==> src/rtl/iir_coeff_loader.sv <==
// Coefficient writer for one biquad notch stage: gathers config writes in shadow
// registers and applies them atomically to the IIR's parallel load interface on commit.
module iir_coeff_loader #(
  parameter int COEFF_WIDTH     = 20,
  parameter int NUM_COEFF_DEPTH = 3,
  parameter int DEN_COEFF_DEPTH = 2
) (
  input  logic                                             clk,
  input  logic                                             rst,
  input  logic                                             cfg_valid,
  input  logic [2:0]                                       cfg_addr,
  input  logic signed [COEFF_WIDTH-1:0]                    cfg_data,
  input  logic                                             cfg_commit,
  output logic                                             cfg_ready,
  output logic                                             cfg_err,
  input  logic                                             hold,
  output logic [NUM_COEFF_DEPTH-1:0][COEFF_WIDTH-1:0]      num_coeff_in,
  output logic [DEN_COEFF_DEPTH-1:0][COEFF_WIDTH-1:0]      den_coeff_in,
  output logic                                             num_coeff_wr_en,
  output logic                                             den_coeff_wr_en,
  output logic                                             commit_done
);

  typedef enum logic [1:0] {
    S_IDLE   = 2'd0,
    S_WR_NUM = 2'd1,
    S_WR_DEN = 2'd2,
    S_DONE   = 2'd3
  } state_t;

  state_t r_state;
  state_t w_state_nxt;

  logic signed [COEFF_WIDTH-1:0] r_sh_b     [NUM_COEFF_DEPTH];
  logic signed [COEFF_WIDTH-1:0] r_sh_a     [DEN_COEFF_DEPTH];
  logic signed [COEFF_WIDTH-1:0] w_sh_b_nxt [NUM_COEFF_DEPTH];
  logic signed [COEFF_WIDTH-1:0] w_sh_a_nxt [DEN_COEFF_DEPTH];

  logic r_num_dirty, r_den_dirty;
  logic w_num_dirty_nxt, w_den_dirty_nxt;
  logic r_pend_num, r_pend_den;
  logic w_wr_acc, w_commit_acc, w_addr_bad;

  assign w_wr_acc     = cfg_valid  & cfg_ready;
  assign w_commit_acc = cfg_commit & cfg_ready;

  // Shadow update with the incoming write folded in, so a write accepted in the
  // same cycle as a commit lands in the staged arrays and pend flags.
  always_comb begin
    w_sh_b_nxt      = r_sh_b;
    w_sh_a_nxt      = r_sh_a;
    w_num_dirty_nxt = r_num_dirty;
    w_den_dirty_nxt = r_den_dirty;
    w_addr_bad      = 1'b1;
    for (int i = 0; i < NUM_COEFF_DEPTH; i++) begin
      if (cfg_addr == 3'(i)) begin
        w_addr_bad = 1'b0;
        if (w_wr_acc) begin
          w_sh_b_nxt[i]   = cfg_data;
          w_num_dirty_nxt = 1'b1;
        end
      end
    end
    for (int i = 0; i < DEN_COEFF_DEPTH; i++) begin
      if (cfg_addr == 3'(NUM_COEFF_DEPTH + i)) begin
        w_addr_bad = 1'b0;
        if (w_wr_acc) begin
          w_sh_a_nxt[i]   = cfg_data;
          w_den_dirty_nxt = 1'b1;
        end
      end
    end
  end

  // Strobes are sequenced one state apart: the IIR drops a denominator load that
  // coincides with a numerator load.
  always_comb begin
    w_state_nxt     = r_state;
    num_coeff_wr_en = 1'b0;
    den_coeff_wr_en = 1'b0;
    case (r_state)
      S_IDLE: begin
        if (w_commit_acc) w_state_nxt = S_WR_NUM;
      end
      S_WR_NUM: begin
        num_coeff_wr_en = r_pend_num & ~hold;
        if (!hold) w_state_nxt = S_WR_DEN;
      end
      S_WR_DEN: begin
        den_coeff_wr_en = r_pend_den & ~hold;
        if (!hold) w_state_nxt = S_DONE;
      end
      S_DONE: begin
        w_state_nxt = S_IDLE;
      end
      default: begin
        w_state_nxt = S_IDLE;
      end
    endcase
  end

  // Stage p0: state, shadows, staged arrays and registered status outputs
  always_ff @(posedge clk) begin
    if (rst) begin
      r_state     <= S_IDLE;
      cfg_ready   <= 1'b1;
      cfg_err     <= 1'b0;
      commit_done <= 1'b0;
      r_num_dirty <= 1'b0;
      r_den_dirty <= 1'b0;
      r_pend_num  <= 1'b0;
      r_pend_den  <= 1'b0;
      for (int i = 0; i < NUM_COEFF_DEPTH; i++) begin
        r_sh_b[i]       <= '0;
        num_coeff_in[i] <= '0;
      end
      for (int i = 0; i < DEN_COEFF_DEPTH; i++) begin
        r_sh_a[i]       <= '0;
        den_coeff_in[i] <= '0;
      end
    end else begin
      r_state     <= w_state_nxt;
      cfg_ready   <= (w_state_nxt == S_IDLE);
      cfg_err     <= w_wr_acc & w_addr_bad;
      commit_done <= (w_state_nxt == S_DONE);
      r_sh_b      <= w_sh_b_nxt;
      r_sh_a      <= w_sh_a_nxt;
      if (w_commit_acc) begin
        r_num_dirty <= 1'b0;
        r_den_dirty <= 1'b0;
        r_pend_num  <= w_num_dirty_nxt;
        r_pend_den  <= w_den_dirty_nxt;
        for (int i = 0; i < NUM_COEFF_DEPTH; i++) num_coeff_in[i] <= w_sh_b_nxt[i];
        for (int i = 0; i < DEN_COEFF_DEPTH; i++) den_coeff_in[i] <= w_sh_a_nxt[i];
      end else begin
        r_num_dirty <= w_num_dirty_nxt;
        r_den_dirty <= w_den_dirty_nxt;
      end
    end
  end

endmodule

==> config.mk <==
export PLATFORM = ihp-sg13g2
export DESIGN_NAME = iir_coeff_loader
export DESIGN_NICKNAME = d
export VERILOG_FILES = /design/src/rtl/iir_coeff_loader.sv
export SDC_FILE = /design/constraint.sdc
export NUM_CORES = 1
export LEC_CHECK = 0
export CORE_MARGIN = 20
export CORE_UTILIZATION = 43
export CTS_BUF_LIST = sg13g2_buf_4
export DETAILED_ROUTE_END_ITERATION = 10
export DONT_BUFFER_PORTS = 1
export PLACE_DENSITY = 0.59
export SLEW_MARGIN = 10
export SYNTH_ARGS = -nofsm -noshare
export SYNTH_HDL_FRONTEND = slang
export SYNTH_SLANG_ARGS = --single-unit
==> constraint.sdc <==
create_clock -name clk -period 1.3 [get_ports clk]
set_clock_uncertainty 0.15 [all_clocks]
set_input_delay 0.065 -clock clk [delete_from_list [all_inputs] [get_ports clk]]
set_output_delay 0.065 -clock clk [all_outputs]
set_load 0.01 [all_outputs]
==> results_dict.tcl, run 1 <==
set metrics [dict create \
    synthesis.instances 960 \
    globalRouteTotalUtil_pct 9.12 \
    p_leak_nw 1260 \
    io_buffers 0 \
    synth.distinct_cells 23 \
    timing.hold.worst_path_depth 2 \
    area_delta_synth_final_pct 19.6 \
    cts.clk_slew.worst_paths_ns 0.05 \
    crit_fanout 8 \
    num_antenna_cells 0 \
    finalHoldViolations 116 \
    worstSetupStartpointType "flip-flop" \
    seqCellArea_sq_mm 0.0102 \
    die_h_um 240 \
    wl_per_cell_um 33.3 \
    placementRows 52 \
    post-layout-total-power_mw 13.4 \
    top_level_ports 133 \
    grt_start_max_net_pins 107 \
    cts-root-buf "buf_4" \
    final_common_cell "a21oi_1" \
    tritoncts "done" \
    area_of_the_core_region_sq_mm 0.0392 \
    chipWidth_um 240 \
    most_frequent_cells_in_the_layout "a21oi_1, tiehi, dfrbpq_1, nand2_1, o21ai_1" \
    run_status "finished with violations" \
    routed_wl_um 43100 \
    timing.max_slew.rel_slack_pct 81.2 \
    tritoncts.num_buffers 46 \
    vias 7409 \
    timing.critical_path.required_ns 1.40 \
    max_fanout_violation_count 5 \
    antenna_violations_before_repair 1 \
    routed_vias_inst 5.73 \
    layout_worst_path_cycle_share_pct 96.1 \
    finalInstanceArea_sq_mm 0.0206 \
    grt_pass1_wl_um 58700 \
    drt.antenna.violating_nets 0 \
    ys.warnings.count 1 \
    worst_ir_drop_vdd_v 0.0107 \
    clk-insertion-delay-late_ns 0.40 \
    power_per_standard_cell_area_mw_per_mm2 652 \
    max_cap_violation_count 0 \
    clkSinkCount 209 \
    post_route_cells_drive_above_1_share_pct 16.6 \
    final-setup-viol-count 0 \
    hpwlAfterDp_um 27900 \
    r2r.worst_path.cells 7 \
    drt_iter0_drc 350 \
    synth.avg_cell_area_sq_um 17.9 \
    cts.path.max_buffers 3 \
    violations "hold timing, fanout limit" \
    synth.ff_latch_count 209 \
    grt_remaining_overflow 0 \
    max_clock_freq_mhz 801 \
    post_dp_cell_area_sq_mm 0.0190 \
    holdCritPathClass "input port to flip-flop" \
    globalplace.congestion 0.526 \
    multiInputGateArea_sq_mm 0.00597 \
    rsz_0062_raised_after_global_routing "yes" \
    fin_util_pct 52.4 \
    slew_viol_final 0 \
    design.die.area_sq_mm 0.0576 \
    well_tap_count 0 \
    vias_in_the_first_global_route 7560 \
    floorplan.initialDensity_pct 43.8 \
    fin_nets 1305 \
    worst_slew_pin_slew_ns 0.472 \
    mappedNetlistArea_sq_mm 0.0172 \
    fin_ws_ns 0.0508 \
    nFillCells 2242 \
    endpoint_arrival_time_on_the_critical_path_ns 1.35 \
    drc 0 \
    cts.htree.levels 3 \
    timing.setup.critical_path_class "flip-flop to flip-flop" \
    period_minus_slack_ns 1.25 \
    whs_ns -0.364 \
    yosysSeqAreaShare_pct 59.6 \
    drt_pass1_iterations 4 \
    dpl_worst_slack_ns -0.0716 \
    critPathCaptureType "flip-flop" \
]
[cells in the mapped netlist]
cell type | n | area share, %
nand3b_1 | 1 | 0.074
tiehi | 1 | 0.042
nand2_1 | 200 | 8.4
mux2_1 | 1 | 0.11
or2_1 | 3 | 0.16
a21oi_2 | 78 | 6.6
buf_1 | 47 | 2.0
buf_2 | 41 | 2.2
nor2_1 | 8 | 0.34
nor2_2 | 1 | 0.063
a21oi_1 | 222 | 12
and2_1 | 4 | 0.21
dfrbpq_1 | 209 | 60
or3_1 | 2 | 0.15
buf_4 | 5 | 0.42
nand2b_1 | 4 | 0.21
o21ai_1 | 103 | 5.4
nor3_1 | 9 | 0.48
inv_1 | 7 | 0.22
nand3_1 | 1 | 0.053
nor3_2 | 4 | 0.38
buf_8 | 8 | 1.1
and3_1 | 1 | 0.074
[critical path, stage by stage, from the launching register on]
cell and delay (ns):
dfrbpq_2 0.20, nand3b_1 0.11, buf_2 0.14, nor3_2 0.13
buf_8 0.13, buf_8 0.09, nand2_1 0.05, a21oi_1 0.09
[metal layers]
layer	vias to the layer above	track usage [%]	routed length, um
Metal1	3889	-	-
Metal2	3417	21.9	22200
Metal3	99	15.2	20100
Metal4	4	0	695
Metal5	-	0	23
[final cells by class]
cell class                 instances  share of cell area [%]
multi-input combinational        642                    29.0
tie                              209                    7.38
clock inverter                    15                   0.433
timing repair buffer             162                    9.68
clock buffer                      49                    3.46
inverter                           7                   0.185
sequential                       209                    49.8
[stage by stage]
step                      std cells  setup TNS [ns]
after global placement         1181               0
final                          1293               0
after floorplan                1168               0
after global routing           1293          -0.162
after CTS                      1268               0
after detailed placement       1182          -0.451
[repair_timing]
item,4_1_cts,5_1_grt
endpoints found under the setup margin,10,151
gates resized for setup,3,31
hold buffers,22,5
endpoints found under the hold margin,209,135
pin swaps,0,6
setup buffers,0,6
[logic make-up (layout without fill, tap and decap cells)]
group	after synthesis	in the layout	synth area share (%)
buffers and inverters	108	233	5.89
flip-flops	209	209	59.6
other	1	209	0.0422
multiplexers	1	1	0.106
AO/OA/AOI/OAI	403	403	23.7
AND/OR/NAND/NOR	238	238	10.6
[report_power, final]
part           switching, mW  internal [mW]
logic                  0.692          0.361
registers              0.221           9.09
clock network           1.61           1.42
[state kept, by name (all words and copies together), names as in the netlist]
signal	count
r_sh_b	60
r_den_dirty	1
commit_done	1
r_pend_den	1
r_sh_a	40
den_coeff_in	40
r_pend_num	1
r_num_dirty	1
cfg_err	1
cfg_ready	1
num_coeff_in	60
r_state	2
[final timing paths]
kind                               from                            end  slack [ns]
setup / recovery   cfg_ready$_SDFF_PP1_          r_sh_b[24]$_SDFF_PP0_        0.05
hold / removal              cfg_data[1]           r_sh_b[1]$_SDFF_PP0_       -0.36
setup reg to reg   cfg_ready$_SDFF_PP1_          r_sh_b[24]$_SDFF_PP0_        0.05
hold reg to reg   r_sh_a[16]$_SDFF_PP0_  den_coeff_in[36]$_SDFFE_PP0P_        0.14
Power figures use the tool's default switching activity.
==> run 2, diff against run 1 <==
- PLACE_DENSITY: 0.59 -> 0.61
- clock period: 1.3 -> 1.1 ns (I/O delays scaled with it)
==> run 2 against run 1 <==
- the run ends with hold timing, fanout limit, setup timing unresolved
- sequential power up 18%
- hold slack worse by 0.055 ns
- maximum frequency up 1.9%
- worst setup slack worse by 0.18 ns
- total power up 18%
- global-route usage up 0.12 points
- largest cell class unchanged
- largest power group unchanged
==> results_dict.tcl, run 2 (same netlist as run 1, synthesis figures left out) <==
set metrics [dict create \
    wl_per_cell_um 32.0 \
    fin_ws_ns -0.126 \
    power.share.clock_pct 22.6 \
    timing.critical_path.slowest_cell_delay_ns 0.19 \
    placementRows 52 \
    max_clock_freq_mhz 816 \
    holdCritPathClass "input port to flip-flop" \
    r2r.worst_path.cells 8 \
    vias 7344 \
    dp.cells 1189 \
    grt_remaining_overflow 0 \
    most_frequent_cells_in_the_layout "tiehi, dfrbpq_1, a21oi_1, a21oi_2, nand2_1" \
    cts-root-buf "buf_4" \
    hpwlAfterDp_um 28000 \
    critPathCaptureType "flip-flop" \
    layoutNonFillerInstCount 1294 \
    timing.setup.critical_path_class "flip-flop to flip-flop" \
    post_route_cells_drive_above_1_share_pct 31.2 \
    layout_worst_path_cycle_share_pct 111 \
    drt_iter0_drc 360 \
    clkSinkCount 209 \
    p_sw_mw 2.90 \
    clk-insertion-delay-late_ns 0.38 \
    vias_in_the_first_global_route 7604 \
    sw_frac_of_total_pct 18.3 \
    worstSetupStartpointType "flip-flop" \
    drt_pass1_iterations 4 \
    grt_start_max_net_pins 107 \
    die_h_um 240 \
    p_leak_nw 1210 \
    nFillCells 2149 \
    routed_wl_um 41400 \
    max_fanout_violation_count 5 \
    max_cap_violation_count 0 \
    worst_ir_drop_vdd_v 0.0304 \
    tritoncts "done" \
    timing.critical_path.buf_inv 4 \
    critical-path-slowest-cell "dfrbpq_2" \
    area_of_the_core_region_sq_mm 0.0392 \
    antenna_violations_before_repair 0 \
    violations "hold timing, fanout limit, setup timing" \
    cts.htree.levels 3 \
    metal4RoutedLength_um 318 \
    fin_nets 1305 \
    power.share.combinational_pct 8.1 \
    rsz_0062_raised_after_global_routing "yes" \
    num_antenna_cells 0 \
    cts.path.max_buffers 3 \
    period_minus_slack_ns 1.23 \
    worst_setup_slack_for_register_to_register_paths_ns -0.13 \
    io_buffers 0 \
    design.die.area_sq_mm 0.0576 \
    cpMostUsedCell "buf_8" \
    timing.critical_path.required_ns 1.20 \
    power_per_standard_cell_area_mw_per_mm2 724 \
    intPower_mw 13.0 \
    post-layout-total-power_mw 15.9 \
    final_common_cell "tiehi" \
    endpoint_arrival_time_on_the_critical_path_ns 1.33 \
    timing.max_slew.rel_slack_pct 79.6 \
    cpLargestDelayFamily "buffers and inverters" \
    globalplace.congestion 0.523 \
    worst_slew_pin_slew_ns 0.512 \
    multiInputGateArea_sq_mm 0.00664 \
    whs_ns -0.419 \
    area_delta_synth_final_pct 27.6 \
    top_level_ports 133 \
    sum_of_routed_wire_segments_on_metal2_um 22100 \
    timing.hold.worst_path_depth 1 \
    tritoncts.num_buffers 47 \
    slew_viol_final 0 \
    finalInstanceArea_sq_mm 0.0219 \
    reg.largest.list "num_coeff_in x60, r_sh_b x60" \
    run_status "finished with violations" \
    final-setup-viol-count 180 \
    cts.clk_slew.worst_paths_ns 0.05 \
    chipWidth_um 240 \
    post_dp_cell_area_sq_mm 0.0195 \
    well_tap_count 0 \
    finalHoldViolations 170 \
    floorplan.initialDensity_pct 43.8 \
    crit_fanout 8 \
    routed_vias_inst 5.68 \
    grt_pass1_wl_um 59800 \
    cp_num_cells 8 \
    drt.antenna.violating_nets 0 \
    drc 0 \
    power_frac_seq_pct 69.3 \
    seqCellArea_sq_mm 0.0102 \
    globalRouteTotalUtil_pct 9.25 \
    length_of_routed_metal3_wiring_um 19000 \
    dpl_worst_slack_ns -0.101 \
    crit_path_cell_trace "nand3b_1 > buf_4 > buf_8 > nor3_2 > buf_8 > buf_8 > a21oi_2 > a21oi_2" \
]
run 2: changes by cell type in the layout (fill, tap and decap cells not counted), sizes merged:
| cell | previous run | this run |
|---|---|---|
| buf | 185 | 191 |
| dlygate4sd3 | 26 | 19 |
| inv | 22 | 24 |
run 2: final cells by class:
cell class / count / share of cell area [%]
clock buffers: 49 / 3.24
tie cells: 209 / 6.92
repair buffers: 161 / 12.3
clock inverters: 17 / 0.438
multi-input cells: 642 / 30.3
flip-flops and latches: 209 / 46.7
inverters: 7 / 0.174
run 2: power groups by stage:
| stage | combinational, mW | clock (mW) | sequential (mW) |
|---|---|---|---|
| finish | 1.28 | 3.59 | 11.0 |
| global placement | 1.01 | 0 | 11.1 |
| CTS | 1.12 | 3.61 | 11.0 |
| floorplan | 0.771 | 0 | 11.0 |
| global route | 1.42 | 3.94 | 11.0 |
| detailed placement | 1.01 | 0 | 11.2 |
run 2: worst paths after layout:
kind,from,to
hold reg to reg,r_sh_b[19]$_SDFF_PP0_,num_coeff_in[59]$_SDFFE_PP0P_
setup reg to reg,cfg_ready$_SDFF_PP1_,num_coeff_in[39]$_SDFFE_PP0P_
hold / removal,rst,r_sh_a[34]$_SDFF_PP0_
setup / recovery,cfg_ready$_SDFF_PP1_,num_coeff_in[39]$_SDFFE_PP0P_
run 2: repair_timing:
item | 4_1_cts | 5_1_grt
hold buffers | 13 | 7
setup buffers | 14 | 7
gates resized for setup | 53 | 141
hold endpoints to repair | 210 | 197
pin swaps | 31 | 78
setup endpoints to repair | 197 | 209
run 2: metal layers:
metal	GRT usage [%]	share of wire [%]
Metal5	0	0
Metal4	0	0.77
Metal3	15.3	46
Metal2	22.4	53
run 2: metrics by stage:
step	util, %	setup TNS (ns)	hold slack (ns)
2_1_floorplan	-	-5.67	-0.0363
3_3_place_gp	49.7	-9.68	-0.0319
3_5_place_dp	49.7	-11.73	-0.0327
4_1_cts	53.5	-11.67	-0.399
5_1_grt	55.9	-28.47	-0.413
6_report	55.9	-14.23	-0.419
==> run 3, diff against run 2 <==
- CORE_UTILIZATION: 43 -> 57
- PLACE_DENSITY: 0.61 -> 0.79
==> run 3 against run 2 <==
- the flow still finishes with violations (hold timing, fanout limit, setup timing)
- total power up 1.0%
- flip-flop and latch count unchanged
- utilization up 21 points
- sequential power about the same
==> results_dict.tcl, run 3 (same netlist as run 1, synthesis figures left out) <==
set metrics [dict create \
    run_status "finished with violations" \
    violations "hold timing, fanout limit, setup timing" \
    chipWidth_um 214 \
    routed_vias_inst 5.90 \
    timing.critical_path.slowest_cell_delay_ns 0.20 \
    final-setup-viol-count 199 \
    dpl_worst_slack_ns -0.375 \
    fin_ws_ns -0.158 \
    cts.clk_slew.worst_paths_ns 0.05 \
    max_clock_freq_mhz 795 \
    crit_path_cell_trace "nand3b_1 > buf_4 > buf_4 > nor3_2 > buf_2 > buf_2 > a21oi_2 > a21oi_2" \
    wl_per_cell_um 30.9 \
    globalRouteTotalUtil_pct 11.3 \
    clkSinkCount 209 \
    period_minus_slack_ns 1.26 \
    vias_in_the_first_global_route 7732 \
    top_level_ports 133 \
    critical-path-slowest-cell "dfrbpq_2" \
    finalHoldViolations 168 \
    holdCritPathClass "input port to flip-flop" \
    cts.htree.levels 3 \
    timing.max_slew.rel_slack_pct 80.4 \
    worstSetupStartpointType "flip-flop" \
    worst_ir_drop_vdd_v 0.0124 \
    fin_nets 1323 \
    cpLargestDelayFamily "buffers and inverters" \
    hpwlAfterDp_um 27200 \
    post-layout-total-power_mw 16.0 \
    grt_start_max_net_pins 107 \
    worst_slew_pin_slew_ns 0.490 \
    endpoint_arrival_time_on_the_critical_path_ns 1.35 \
    design.die.area_sq_mm 0.0456 \
    crit-reg2reg-launch "cfg_ready$_SDFF_PP1_" \
    well_tap_count 0 \
    post_route_cells_drive_above_1_share_pct 34.7 \
    drc 0 \
    io_buffers 0 \
    drt.antenna.violating_nets 0 \
    crit_start "cfg_ready$_SDFF_PP1_" \
    drt_iter0_drc 441 \
    routed_wl_um 40800 \
    reg.largest.list "num_coeff_in x60, r_sh_b x60" \
    grt_remaining_overflow 0 \
    p_leak_nw 608 \
    vias 7779 \
    grt_pass1_wl_um 57600 \
    slew_viol_final 0 \
    critPathCaptureType "flip-flop" \
    crit_fanout 6 \
    post_dp_cell_area_sq_mm 0.0197 \
    globalplace.congestion 0.521 \
    rsz_0062_raised_after_global_routing "yes" \
    tritoncts "done" \
    max_fanout_violation_count 4 \
    timing.setup.critical_path_class "flip-flop to flip-flop" \
    whs_ns -0.399 \
    timing.critical_path.required_ns 1.19 \
    area_delta_synth_final_pct 32.0 \
    max_cap_violation_count 0 \
    die_h_um 214 \
    clk-insertion-delay-late_ns 0.37 \
    most_frequent_cells_in_the_layout "tiehi, dfrbpq_1, a21oi_2, a21oi_1, o21ai_1" \
    tritoncts.num_buffers 46 \
    power_per_standard_cell_area_mw_per_mm2 707 \
    cts-root-buf "buf_4" \
    finalInstanceArea_sq_mm 0.0227 \
    drt_pass1_iterations 4 \
    final_common_cell "tiehi" \
    hold_path_startpoint "rst" \
    area_of_the_core_region_sq_mm 0.0295 \
    floorplan.initialDensity_pct 58.3 \
    placementRows 45 \
    layout_worst_path_cycle_share_pct 114 \
    antenna_violations_before_repair 2 \
    timing.critical_path.buf_inv 4 \
    cts.path.max_buffers 3 \
]
[run 3: cell count changes in the layout (fill, tap and decap cells not counted), moves of 8 or more]
cell	change
buf_1	+8
buf_16	+10
a21oi_1	-16
nand2_1	-21
nand2_2	+21
a21oi_2	+16
[run 3: path summary, 6_finish.rpt]
path / to / slack (ns) / cells after the start
max reg2reg: den_coeff_in[3]$_SDFFE_PP0P_ / -0.16 / 8
min: r_sh_a[13]$_SDFF_PP0_ / -0.40 / 1
max: den_coeff_in[3]$_SDFFE_PP0P_ / -0.16 / 8
min reg2reg: num_coeff_in[51]$_SDFFE_PP0P_ / 0.14 / 2
[run 3: report_power, final]
group	switching (mW)	internal [mW]	total (mW)
sequential	0.258	10.7	11.0
clock	1.87	1.71	3.58
combinational	0.800	0.656	1.46
[run 3: stage by stage]
stage / hold slack (ns) / utilization (%) / std cells / TNS [ns]
6_report: -0.399 / 77.0 / 1318 / -19.38
5_1_grt: -0.432 / 76.9 / 1316 / -32.63
4_1_cts: -0.381 / 73.7 / 1300 / -21.62
3_5_place_dp: -0.0283 / 66.8 / 1199 / -17.94
3_3_place_gp: -0.0337 / 66.8 / 1198 / -8.53
2_1_floorplan: -0.0363 / - / 1168 / -5.67
[run 3: routing by layer]
layer   vias to the layer above  track usage, %  wire [um]
Metal3                      183            17.7      18000
Metal5                        -               0          0
Metal2                     3667            28.6      21700
Metal1                     3929               -          -
Metal4                        0               0       1100
[run 3: worst reg2reg max path: cells and delay by family (launching register included)]
family	cells	stage delay (ns)
compound gates	2	0.13
buf+inv	4	0.44
flops	1	0.20
simple gates	2	0.23
[run 3: area by class of cell]
class                           instances  area (sq um)
Sequential cell                       209         10200
Multi-Input combinational cell        642          6800
Fill cell                            1149          6790
Timing Repair Buffer                  180          3230
Tie cell                              209          1520
Clock buffer                           49           711
Clock inverter                         20           125
Inverter                                7          38.1
Antenna cell                            2          10.9
[run 3: repair_timing]
action                                  CTS  global route
resized for setup                       120           132
hold buffers                             14             6
setup buffers                            19             7
cloned                                    0             0
pin swaps                                46            58
hold endpoints to repair                210           195
endpoints found under the setup margin  203           208
